==> src/rtl/hc32_tester.sv <==
// rtl/hc32_tester.sv - exhaustive functional tester for a quad 2-input OR device
//
// Purpose:
//   Walks all 256 {A,B} input combinations into an external quad OR gate,
//   waits SETTLE_CYC cycles per vector, then compares the returned outputs
//   against A|B. Mismatching vectors are counted and failing gates are
//   accumulated in a sticky mask.
//
// Parameters:
//   SETTLE_CYC  wait cycles between driving a vector and sampling Y_IN (0..15)
//
// Ports:
//   CLK        in   sole clock, rising edge
//   RST        in   asynchronous active-high reset
//   START      in   begin a full test (honoured only in IDLE or DONE)
//   Y_IN[3:0]  in   gate outputs returned from the device
//   A_OUT[3:0] out  A stimulus (vector bits 7:4)
//   B_OUT[3:0] out  B stimulus (vector bits 3:0)
//   BUSY       out  high while a test is in progress
//   DONE       out  high once the test has finished
//   PASS       out  high in DONE when no vector mismatched
//   ERR_CNT    out  number of mismatching vectors (0..256)
//   FAIL_GATE  out  sticky per-gate mismatch mask
//
// Configuration:
//   HC32_TESTER_STOP_ON_FAIL_EN  when defined, the first mismatching vector
//                                ends the test with the failing vector held.

module hc32_tester #(
  parameter int unsigned SETTLE_CYC = 2
) (
  input  logic       CLK,
  input  logic       RST,
  input  logic       START,
  input  logic [3:0] Y_IN,
  output logic [3:0] A_OUT,
  output logic [3:0] B_OUT,
  output logic       BUSY,
  output logic       DONE,
  output logic       PASS,
  output logic [8:0] ERR_CNT,
  output logic [3:0] FAIL_GATE
);

  typedef enum logic [2:0] {
    S_IDLE,
    S_DRIVE,
    S_SETTLE,
    S_CHECK,
    S_DONE
  } state_t;

  // Terminal value of the settle counter; unused when SETTLE_CYC is 0.
  localparam logic [3:0] SETTLE_LAST = (SETTLE_CYC == 0) ? 4'd0 : 4'(SETTLE_CYC - 1);

  state_t     state;
  logic [7:0] vec;
  logic [3:0] settle_cnt;

  logic [3:0] expect_y;
  logic [3:0] mism;
  logic [8:0] err_next;
  logic       last_vec;
  logic       stop;

  // The stimulus pins come straight from the vector register. IDLE is only
  // reachable through reset, which clears the vector, so the pins read 0
  // there; in DONE the vector is left untouched and the last one is held.
  assign A_OUT = vec[7:4];
  assign B_OUT = vec[3:0];

  always_comb begin
    expect_y = vec[7:4] | vec[3:0];
    mism     = Y_IN ^ expect_y;
    err_next = ERR_CNT;
    // One increment per failing vector regardless of how many gates failed.
    if ((mism != 4'd0) && (ERR_CNT != 9'd256)) begin
      err_next = ERR_CNT + 9'd1;
    end
    last_vec = (vec == 8'hFF);
`ifdef HC32_TESTER_STOP_ON_FAIL_EN
    stop = last_vec || (mism != 4'd0);
`else
    stop = last_vec;
`endif
  end

  always_ff @(posedge CLK or posedge RST) begin
    if (RST) begin
      state      <= S_IDLE;
      vec        <= 8'd0;
      settle_cnt <= 4'd0;
      BUSY       <= 1'b0;
      DONE       <= 1'b0;
      PASS       <= 1'b0;
      ERR_CNT    <= 9'd0;
      FAIL_GATE  <= 4'd0;
    end else begin
      case (state)
        S_IDLE, S_DONE: begin
          if (START) begin
            state     <= S_DRIVE;
            vec       <= 8'd0;
            ERR_CNT   <= 9'd0;
            FAIL_GATE <= 4'd0;
            BUSY      <= 1'b1;
            DONE      <= 1'b0;
            PASS      <= 1'b0;
          end
        end

        S_DRIVE: begin
          settle_cnt <= 4'd0;
          if (SETTLE_CYC == 0) begin
            state <= S_CHECK;
          end else begin
            state <= S_SETTLE;
          end
        end

        S_SETTLE: begin
          if (settle_cnt == SETTLE_LAST) begin
            state <= S_CHECK;
          end else begin
            settle_cnt <= settle_cnt + 4'd1;
          end
        end

        S_CHECK: begin
          ERR_CNT   <= err_next;
          FAIL_GATE <= FAIL_GATE | mism;
          if (stop) begin
            // Vector is not advanced so the final (or failing) pattern stays on the pins.
            state <= S_DONE;
            BUSY  <= 1'b0;
            DONE  <= 1'b1;
            PASS  <= (err_next == 9'd0);
          end else begin
            state <= S_DRIVE;
            vec   <= vec + 8'd1;
          end
        end

        default: begin
          state <= S_IDLE;
          BUSY  <= 1'b0;
          DONE  <= 1'b0;
          PASS  <= 1'b0;
        end
      endcase
    end
  end

endmodule

==> config.mk <==
export PLATFORM = ihp-sg13g2
export DESIGN_NAME = hc32_tester
export DESIGN_NICKNAME = d
export VERILOG_FILES = /design/src/rtl/hc32_tester.sv
export SDC_FILE = /design/constraint.sdc
export NUM_CORES = 1
export LEC_CHECK = 0
export BUFFER_PORTS_ARGS = -buffer_cell sg13g2_buf_2
export CAP_MARGIN = 10
export CORE_UTILIZATION = 57
export DETAILED_ROUTE_END_ITERATION = 6
export PLACE_DENSITY = 0.88
export SETUP_SLACK_MARGIN = 0.05
export SLEW_MARGIN = 20
export SYNTH_ARGS = -nofsm -noshare
export SYNTH_HDL_FRONTEND = slang
export SYNTH_SLANG_ARGS = --single-unit
==> constraint.sdc <==
create_clock -name CLK -period 1.5 [get_ports CLK]
set_clock_uncertainty 0.05 [all_clocks]
set_input_delay 0.3 -clock CLK [delete_from_list [all_inputs] [get_ports CLK]]
set_output_delay 0.3 -clock CLK [all_outputs]
set_load 0.005 [all_outputs]
* Yosys cells after proc, flatten, opt, wreduce, memory -nomap -nowiden
Cells that the tools add are included.
** Word-level totals
- Logic and storage cells :: 62
- Output and inout bits :: 24
- Bits of input ports :: 7
- Bits in registers :: 31
** Cells by class
- Equal/unequal tests :: 12
- Bitwise logic cells :: 4
- Mux-type cells :: 22
- Add/sub/neg operators :: 3
- Reductions and logical operators :: 13
** Operators by type and width (number)
- $mux 9 :: 2
- $pmux 9 s2 :: 1
- $mux 8 :: 2
- $pmux 4 s2 :: 2
- $pmux 8 s2 :: 1
- $pmux 3 s4 :: 1
- $ne 2x2->1 const B :: 5
- $add 9x1->9 const B :: 1
- $logic_not 9->1 :: 1
- $mux 3 :: 3
- $ne 9x9->1 const B :: 1
- $pmux 1 s3 :: 3
- $add 8x1->8 const B :: 1
- $eq 8x8->1 const B :: 1
- $mux 4 :: 2
- $or 4x4->4 :: 2
- $eq 3x2->1 const B :: 2
- $reduce_and 2->1 :: 3
- $reduce_and 3->1 :: 2
- $mux 1 :: 5
- $add 4x1->4 const B :: 1
- $eq 4x1->1 const B :: 1
- $reduce_bool 2->1 :: 2
- $reduce_bool 4->1 :: 1
- 7 further kinds :: 8

* Depth between registers and ports, before layout
Gate-level depths: netlist of the first run.
- Depth after elaboration :: 8
- Mapped depth :: 7
- Gate-level depth less buffers :: 5

* Worst setup path after synthesis of the first run
OpenSTA, ideal clock, no wires.
- Path kind :: input port to flip-flop
- Start point :: in Y_IN[0]
- End point :: reg PASS
- Path slack :: 0.308 ns
- Library setup time :: 0.116 ns
- Cell stages on the path :: 5
- Path buffers :: 0
- Arrival :: 1.027 ns
- Cells stage by stage :: or3_1 -> a22oi_1 -> nand4_1 -> a221oi_1 -> or3_1
** On the way
- Word-level cells in the longest chain between the ends :: 7
** RTL lines
- start: declaration :: RTL line 35 : input logic [3:0] Y_IN,
- $xor 4x4->4 :: RTL line 74 : mism = Y_IN ^ expect_y;
- $reduce_bool 4->1 :: RTL line 77 : if ((mism != 4'd0) && (ERR_CNT != 9'd256)) begin
- $logic_and 1x1->1 :: RTL line 77
- $mux 9 :: RTL line 77
- $logic_not 9->1 :: RTL line 137 : PASS <= (err_next == 9'd0);
- $mux 1 :: RTL line 132 : if (stop) begin
- $pmux 1 s3 :: RTL line 99 : case (state)
- end signal: assignment :: RTL line 137
- end: declaration :: RTL line 40 : output logic PASS,
No other way between the ends. The select of a mux whose other input is x is not followed.
A chain may end at the register's enable or synchronous reset.

* Worst setup path after layout of the first run
- Start point :: reg vec[1]
- End point :: reg vec[3]
** On the way
- Word-level cells in the longest chain between the ends :: 3
- Elaborated cells between the ends (all ways) :: 6
- Classes of those cells :: add/sub (1); eq/ne (2); mux (2); reduce/logical (1)
** RTL lines
- start: declaration :: RTL line 57 : logic [7:0] vec;
- start signal: assignment :: RTL line 140 : vec <= vec + 8'd1;
- $add 8x1->8 / $eq 8x8->1 (equally long branches) :: RTL line 140, 80
- $mux 8 / $ne 2x2->1 (equally long branches)
- $pmux 8 s2 / $reduce_and 3->1 (equally long branches)
Several ways; a longest one is shown, not always the timed one. The select of a mux whose other input is x is not followed.

==> results of run 1 <==
-- per-stage QoR --
step                utilization (%)  hold WS, ns  cell area, sq um  setup slack, ns  power [mW]
detailed placement             66.4        0.233              3570            0.111        2.53
CTS                            68.9        0.244              3710            0.169        2.95
global route                   68.9        0.254              3710           0.0608        3.14
floorplan                         -        0.231              3250            0.308        2.20
finish                         68.9        0.246              3710            0.174        2.94
global placement               66.4        0.227              3570            0.155        2.50
-- metal layers --
layer | GRT usage, % | up-vias | wire length, um
Metal5 | 0 | - | 19
Metal4 | 0 | 4 | 166
Metal3 | 11.1 | 46 | 2610
Metal2 | 19.9 | 788 | 3270
Metal1 | - | 904 | -
-- cells in the mapped netlist --
| cell type | instances | area [sq um] |
|---|---|---|
| nand2_1 | 21 | 152 |
| a21o_2 | 1 | 14.5 |
| and3_1 | 8 | 102 |
| or4_1 | 1 | 14.5 |
| nand4_1 | 6 | 65.3 |
| o21ai_1 | 32 | 290 |
| nor2_1 | 14 | 102 |
| mux2_1 | 1 | 18.1 |
| a22oi_1 | 10 | 108 |
| nand3_1 | 8 | 72.6 |
| and2_1 | 10 | 90.7 |
| nand3b_1 | 2 | 25.4 |
| buf_1 | 6 | 43.5 |
| xor2_1 | 1 | 14.5 |
| a21oi_1 | 21 | 191 |
| nand2b_1 | 4 | 36.3 |
| nor4_1 | 2 | 21.8 |
| a21o_1 | 3 | 38.1 |
| a21oi_2 | 1 | 14.5 |
| or2_1 | 1 | 9.07 |
| a221oi_1 | 2 | 29.0 |
| dfrbpq_1 | 31 | 1520 |
| inv_1 | 19 | 103 |
| buf_8 | 1 | 23.6 |
| nor3_1 | 10 | 90.7 |
| or3_1 | 5 | 63.5 |
-- logic make-up after synthesis --
family	count (synthesis)
AOI/OAI and AO/OA	70
xor gates and xnor gates	1
buffers and inverters	26
DFF	31
muxes	1
and+or+nand+nor	92
-- path summary, 6_finish.rpt --
| kind | slack, ns | end | depth (start not counted) | startpoint |
|---|---|---|---|---|
| worst max-delay path | 0.17 | vec[3] | 5 | vec[1] |
| worst min-delay path | 0.25 | state[1] | 1 | state[2] |
| worst min register to register | 0.25 | state[1] | 1 | state[2] |
| min in group asynchronous | 0.37 | state[1] | 2 | RST |
| worst max register to register | 0.17 | vec[3] | 5 | vec[1] |
| max in group asynchronous | 0.70 | FAIL_GATE[0] | 3 | RST |
-- state kept, by name, summed over array words and instances, names as in the netlist --
name / cells
BUSY: 1
DONE: 1
ERR_CNT: 9
FAIL_GATE: 4
PASS: 1
settle_cnt: 4
state: 3
vec: 8
-- final cells by class --
cell class,count,area share (%)
clock buffer,9,3.52
clock inverter,1,0.147
inverter,19,2.79
multi-input combinational,164,42.2
sequential,31,41.0
timing repair buffer,45,10.4
-- critical path, stage by stage, from the launching register on --
cell and delay (ns):
dfrbpq_1 0.26, and3_1 0.23, nand4_1 0.19, a21oi_1 0.29
o21ai_1 0.12, o21ai_1 0.05
-- report_power, final --
part	total, mW	switching (mW)	internal, mW
combinational	0.903	0.533	0.370
clock	0.416	0.195	0.221
sequential	1.62	0.159	1.46
total	2.94	0.887	2.05
==> results.py, run 1 <==
metrics = {
    "drt": {
        "route.detailed.drc": 0,
        "viasPerCell": 6.48,
        "ant_nets": 0,
        "drtIter0Drc": 125,
        "wl_per_cell_um": 22.6,
        "first_pass_iters": 5,
        "routed-via-count": 1742,
        "drt-total-wl_mm": 6.07,
    },
    "layout": {
        "final_cells": 269,
        "n_fill_cell": 283,
        "seqCellArea_sq_um": 1520,
        "area_delta_synth_final_pct": 13.9,
        "fin_nets": 277,
        "drive_above_1_share_pct": 16.0,
        "diodes": 0,
        "final_cell_mix": "32 x o21ai_1, 32 x buf_2, 31 x dfrbpq_1, 21 x nand2_1, 21 x a21oi_1",
        "multi_input_area_sq_um": 1560,
    },
    "synthesis": {
        "syn_nets": 228,
        "ys_seq_area_share_pct": 46.7,
        "synth-compound-area-share_pct": 21.1,
        "syn_area_sq_um": 3250,
        "ys_warn_count": 1,
        "yosys.area_share.simple_pct": 26.0,
        "ys_ff_latch": 31,
        "syn_avg_cell_area_sq_um": 14.7,
        "synth_cells": 221,
        "synth-xor-area-share_pct": 0.446,
        "yosys.cell_types.count": 26,
        "synthMuxAreaShare_pct": 0.558,
        "synth_comb_area_leader": "simple AND/OR/NAND/NOR gates",
    },
    "die": {
        "tap_cells": 0,
        "rows": 19,
        "die_x_um": 111,
        "ios": 31,
        "die-area_sq_um": 12200,
        "coreArea_sq_um": 5380,
        "start_util_pct": 60.5,
        "fp.dieH_um": 111,
    },
    "clock_network": {
        "clk_pin_slew_ns": 0.04,
        "cts_setup_buffers": 0,
        "htreeDepth": 3,
        "clock_latency_ns": 0.22,
        "cts_root_buf": "buf_4",
        "clock-sinks": 31,
        "cts_made_buffers": 9,
        "tritoncts": "built",
        "clock_path_buffers": 2,
        "holdBufCountCts": 0,
        "ctsResizeCount": 0,
    },
    "global_route": {
        "grt_antenna_before_repair": 0,
        "grt_pass1_wl_mm": 10.2,
        "grt_pass1_vias": 1716,
        "track_usage_pct": 7.48,
        "grt_max_degree": 9,
        "grt_remaining_overflow": 0,
    },
    "setup_path": {
        "worstSetupPathType": "flop to flop",
        "cp.arrival_ns": 1.36,
        "cp_max_fo": 8,
        "crit_path_start_kind": "flop",
        "end_kind": "flop",
        "required_ns": 1.54,
    },
    "placement": {
        "place_congestion": 0.486,
        "place_inst": 259,
        "placement.io_buffers": 30,
        "place_hpwl_mm": 4.56,
    },
    "sta": {
        "rsz0062_at_grt": "no",
        "hold_viol": 0,
        "period_needed_ns": 1.33,
        "slew_headroom_pct": 86.6,
        "clock.fmax_mhz": 754,
        "worst_pin_slew_ns": 0.336,
        "setup_viol": 0,
        "period_share_pct": 88.4,
        "final_max_slew_viol_count": 0,
        "drv_fanout": 0,
        "tns_ns": 0,
    },
    "run_status": {
        "status": "finished clean",
    },
    "power": {
        "vdd_drop_max_v": 0.00568,
        "power_leakage_nw": 121,
        "pwr_density_cell_nw_per_um2": 793,
    },
    "run": {
        "maxCapViolations": 0,
    },
    "min_path": {
        "hp-class": "flop to flop",
    },
}
(Power assumes the default switching activity.)
==> run 2: changes to the inputs <==
--- a/config.mk
+++ b/config.mk
@@ -9,5 +9,7 @@
 export CAP_MARGIN = 10
-export CORE_UTILIZATION = 57
+export CELL_PAD_IN_SITES_DETAIL_PLACEMENT = 1
+export CELL_PAD_IN_SITES_GLOBAL_PLACEMENT = 1
+export CORE_UTILIZATION = 44
 export DETAILED_ROUTE_END_ITERATION = 6
-export PLACE_DENSITY = 0.88
+export PLACE_DENSITY = 0.87
 export SETUP_SLACK_MARGIN = 0.05
==> constraint.sdc (replaced) <==
create_clock -name CLK -period 1.5 [get_ports CLK]
set_clock_uncertainty 0.05 [all_clocks]
set_input_delay 0.225 -clock CLK [delete_from_list [all_inputs] [get_ports CLK]]
set_output_delay 0.225 -clock CLK [all_outputs]
set_load 0.005 [all_outputs]
==> results.py, run 2 (synthesis results as in run 1) <==
metrics = {
    "min_path": {
        "hp-class": "primary input to flop",
    },
    "layout": {
        "final_cells": 272,
        "seqCellArea_sq_um": 1520,
        "diodes": 0,
        "area_delta_synth_final_pct": 14.7,
        "layout_commonest_cell": "o21ai_1",
        "multi_input_area_sq_um": 1570,
        "final_cell_mix": "32 x o21ai_1, 31 x dfrbpq_1, 30 x buf_2, 21 x nand2_1",
        "drive_above_1_share_pct": 15.4,
        "fin_nets": 280,
        "regMostFlops": "ERR_CNT",
        "largest_reg_flops": 9,
        "n_fill_cell": 525,
        "reg_top3": "ERR_CNT: 9 flops, vec: 8 flops",
    },
    "die": {
        "die-area_sq_um": 14600,
        "die_x_um": 121,
        "coreArea_sq_um": 7110,
        "ios": 31,
        "rows": 22,
        "tap_cells": 0,
        "fp.dieH_um": 121,
        "start_util_pct": 45.8,
    },
    "sta": {
        "setup_viol": 0,
        "hold_viol": 0,
        "worst_slack_ns": 0.159,
        "drv_fanout": 0,
        "clock.fmax_mhz": 746,
        "period_needed_ns": 1.34,
        "worst_pin_slew_ns": 0.397,
        "hold_slack_ns": 0.199,
        "tns_ns": 0,
        "final_max_slew_viol_count": 0,
        "rsz0062_at_grt": "no",
        "period_share_pct": 89.4,
        "slew_headroom_pct": 84.2,
    },
    "global_route": {
        "track_usage_pct": 6.94,
        "grt_pass1_vias": 1783,
        "grt_remaining_overflow": 0,
        "grt_pass1_wl_mm": 11.0,
        "grt_max_degree": 9,
        "grt_antenna_before_repair": 0,
    },
    "setup_path": {
        "cp_max_fo": 8,
        "crit_path_start_kind": "flop",
        "worstSetupPathType": "flop to flop",
        "cp.arrival_ns": 1.40,
        "end_kind": "flop",
        "required_ns": 1.56,
    },
    "drt": {
        "route.detailed.drc": 0,
        "ant_nets": 0,
        "route.metal4.wl_um": 118,
        "wl_per_cell_um": 25.7,
        "routed.top_layer": "Metal4",
        "first_pass_iters": 4,
        "wl_metal2_mm": 3.86,
        "dr_wl_metal3_mm": 3.01,
        "drt-total-wl_mm": 6.99,
        "viasPerCell": 6.39,
        "drtIter0Drc": 101,
        "routed-via-count": 1737,
    },
    "run": {
        "maxCapViolations": 0,
    },
    "run_status": {
        "status": "finished clean",
    },
    "power": {
        "switchingPower_mw": 0.935,
        "p_sw_share_pct": 31.3,
        "power_leakage_nw": 196,
        "pwr_density_cell_nw_per_um2": 801,
        "intPower_mw": 2.05,
        "vdd_drop_max_v": 0.00496,
        "power.total_mw": 2.99,
        "p_comb_share_pct": 31.7,
        "p_clk_share_pct": 14.0,
        "p_seq_share_pct": 54.2,
    },
    "clock_network": {
        "htreeDepth": 3,
        "tritoncts": "built",
        "holdBufCountCts": 0,
        "clock_path_buffers": 2,
        "cts_root_buf": "buf_4",
        "cts_made_buffers": 9,
        "clk_pin_slew_ns": 0.04,
        "clock-sinks": 31,
        "clock_latency_ns": 0.22,
    },
    "placement": {
        "place_congestion": 0.474,
        "dp_slack_ns": 0.150,
        "placement.io_buffers": 30,
        "place_inst": 262,
        "place_hpwl_mm": 5.41,
    },
}
[run 2: layout make-up]
class,instances,share of cell area [%]
timing repair buffer,48,10.8
clock buffer,9,3.50
clock inverter,1,0.146
multi-input combinational,164,42.1
inverter,19,2.77
sequential,31,40.7
[run 2: final timing paths]
| path | startpoint | endpoint | slack, ns | depth (start not counted) |
|---|---|---|---|---|
| worst max register to register | vec[4] | PASS | 0.16 | 5 |
| worst min register to register | BUSY | BUSY | 0.25 | 2 |
| max in group asynchronous | RST | vec[2] | 0.78 | 3 |
| worst max-delay path | vec[4] | PASS | 0.16 | 5 |
| min in group asynchronous | RST | PASS | 0.31 | 2 |
| worst min-delay path | START | state[2] | 0.20 | 4 |
[run 2: worst max-delay path, stage by stage (launching register included)]
cell      delay, ns
dfrbpq_1       0.24
or3_1          0.18
a22oi_1        0.30
nand4_1        0.18
a221oi_1       0.16
or3_1          0.11
[run 2: repair_timing]
| item | in CTS | in global routing |
|---|---|---|
| setup buffers | 0 | 0 |
| endpoints found under the setup margin | 0 | 4 |
| resized for setup | 0 | 1 |
[run 2: power groups by stage]
stage	Sequential [mW]	Clock [mW]	Combinational [mW]
5_1_grt	1.65	0.460	1.07
3_5_place_dp	1.63	0	0.944
4_1_cts	1.62	0.429	0.948
2_1_floorplan	1.61	0	0.594
6_report	1.62	0.419	0.949
3_3_place_gp	1.62	0	0.904
[run 2: per-layer routing]
| metal | up-vias | global-route usage [%] |
|---|---|---|
| Metal3 | 21 | 10.3 |
| Metal4 | 0 | 0 |
| Metal2 | 803 | 18.4 |
| Metal1 | 913 | - |
| Metal5 | - | 0 |
[run 2: metrics by stage]
stage | util, % | instance area [sq um]
after detailed placement | 50.5 | 3590
after floorplan | - | 3250
after CTS | 52.4 | 3720
after global placement | 50.5 | 3590
final | 52.5 | 3730
after global routing | 52.5 | 3730
==> run 3: changes to the inputs <==
Settings changed: CORE_UTILIZATION 44 to 45, CTS_BUF_LIST from default to sg13g2_buf_8, PLACE_DENSITY 0.87 to 0.88.
==> results.py, run 3 (synthesis results as in run 1) <==
metrics = {
    "global_route": {
        "grt_antenna_before_repair": 0,
        "grt_pass1_vias": 1825,
        "grt_max_degree": 9,
        "track_usage_pct": 7.05,
        "grt_remaining_overflow": 0,
        "grt_pass1_wl_mm": 11.3,
    },
    "drt": {
        "viasPerCell": 6.33,
        "drtIter0Drc": 68,
        "first_pass_iters": 4,
        "ant_nets": 0,
        "wl_per_cell_um": 25.7,
        "route.detailed.drc": 0,
        "drt-total-wl_mm": 6.98,
        "routed-via-count": 1715,
    },
    "min_path": {
        "hold_end": "DONE",
        "hold_path_depth": 3,
        "hold_path_startpoint": "START",
        "hp-class": "primary input to flop",
    },
    "setup_path": {
        "worst_r2r_path_depth": 5,
        "critPathMostFrequentCell": "or3_1",
        "end_kind": "flop",
        "cp.arrival_ns": 1.32,
        "crit_path_start_kind": "flop",
        "worstSetupPathType": "flop to flop",
        "required_ns": 1.50,
        "reg2reg_from": "vec[4]",
        "crit_chain": "or3_1, a22oi_1, nand4_1, a221oi_1, or3_1",
        "r2r_end": "PASS",
        "crit_slowest_cell": "a22oi_1",
        "cp_max_fo": 8,
        "reg2reg_slack_ns": 0.18,
        "slowest_delay_ns": 0.29,
    },
    "die": {
        "start_util_pct": 46.3,
        "die-area_sq_um": 14400,
        "die_x_um": 120,
        "fp.dieH_um": 120,
        "ios": 31,
        "coreArea_sq_um": 7030,
        "rows": 22,
        "tap_cells": 0,
    },
    "clock_network": {
        "htreeDepth": 3,
        "tritoncts": "built",
        "clock-sinks": 31,
        "clock_latency_ns": 0.17,
        "cts_made_buffers": 9,
        "clk_pin_slew_ns": 0.03,
        "clock_path_buffers": 2,
        "cts_setup_buffers": 0,
        "cts_root_buf": "buf_8",
    },
    "placement": {
        "place_inst": 261,
        "place_hpwl_mm": 5.17,
        "place_congestion": 0.472,
        "dp_slack_ns": 0.165,
        "placement.io_buffers": 30,
    },
    "sta": {
        "rsz0062_at_grt": "no",
        "clock.fmax_mhz": 757,
        "slew_headroom_pct": 85.9,
        "worst_slack_ns": 0.179,
        "setup_viol": 0,
        "period_needed_ns": 1.32,
        "period_share_pct": 88.1,
        "final_max_slew_viol_count": 0,
        "drv_fanout": 0,
        "hold_viol": 0,
        "worst_pin_slew_ns": 0.354,
        "tns_ns": 0,
    },
    "run": {
        "maxCapViolations": 0,
    },
    "layout": {
        "fin_nets": 279,
        "diodes": 0,
        "final_cells": 271,
        "final_cell_mix": "32 x o21ai_1, 31 x dfrbpq_1, 30 x buf_2, 21 x nand2_1, 20 x inv_1",
        "drive_above_1_share_pct": 16.6,
        "layout_commonest_cell": "o21ai_1",
        "reg_top3": "ERR_CNT: 9 flops, vec: 8 flops",
        "regMostFlops": "ERR_CNT",
        "largest_reg_flops": 9,
        "n_fill_cell": 506,
        "area_delta_synth_final_pct": 18.1,
    },
    "power": {
        "power_leakage_nw": 191,
        "vdd_drop_max_v": 0.0169,
        "pwr_density_cell_nw_per_um2": 853,
    },
    "run_status": {
        "status": "finished clean",
    },
}
run 3: cell count changes in the layout (fill, tap and decap cells not counted), sizes merged:
| cell | delta |
|---|---|
| buf | -1 |
run 3: per-layer routing:
metal	wire (um)	vias up	global-route usage, %
Metal2	3860	790	17.9
Metal1	-	911	-
Metal3	3050	14	11.1
Metal4	68	0	0
Metal5	0	-	0
run 3: critical path: cells and delay by family (launching register included):
family	cells	cell delay (ns)
and+or+nand+nor	3	0.46
AOI/OAI and AO/OA	2	0.46
DFF	1	0.24
run 3: final cells by class:
| class | instances | area (sq um) | share of cell area [%] |
|---|---|---|---|
| Sequential cell | 31 | 1520 | 39.5 |
| Inverter | 19 | 103 | 2.69 |
| Clock buffer | 9 | 212 | 5.52 |
| Clock inverter | 1 | 5.44 | 0.142 |
| Timing Repair Buffer | 47 | 428 | 11.1 |
| Multi-Input combinational cell | 164 | 1570 | 41.0 |
run 3: report_power, final:
| part | switching, mW | internal (mW) |
|---|---|---|
| combinational | 0.581 | 0.403 |
| sequential | 0.149 | 1.46 |
| clock | 0.242 | 0.441 |
| total | 0.972 | 2.31 |
run 3: worst max-delay path by stage:
stage,startpoint,to
final,vec[4],PASS
after global routing,state[0],ERR_CNT[4]
after CTS,vec[4],vec[2]
after detailed placement,Y_IN[0],ERR_CNT[7]
after global placement,Y_IN[0],ERR_CNT[8]
after floorplan,vec[0],PASS
run 3: what timing repair did:
action / 4_1_cts / 5_1_grt
resized for setup: 0 / 2
endpoints found under the setup margin: 0 / 3
hold buffers: 0 / 0
run 3: through the flow:
stage | util, % | power (mW) | hold WS [ns] | cell area, sq um
2_1_floorplan | - | 2.20 | 0.231 | 3250
5_1_grt | 54.7 | 3.48 | 0.267 | 3840
4_1_cts | 54.5 | 3.29 | 0.247 | 3830
3_3_place_gp | 51.4 | 2.56 | 0.236 | 3610
3_5_place_dp | 51.4 | 2.59 | 0.249 | 3610
6_report | 54.7 | 3.28 | 0.252 | 3840
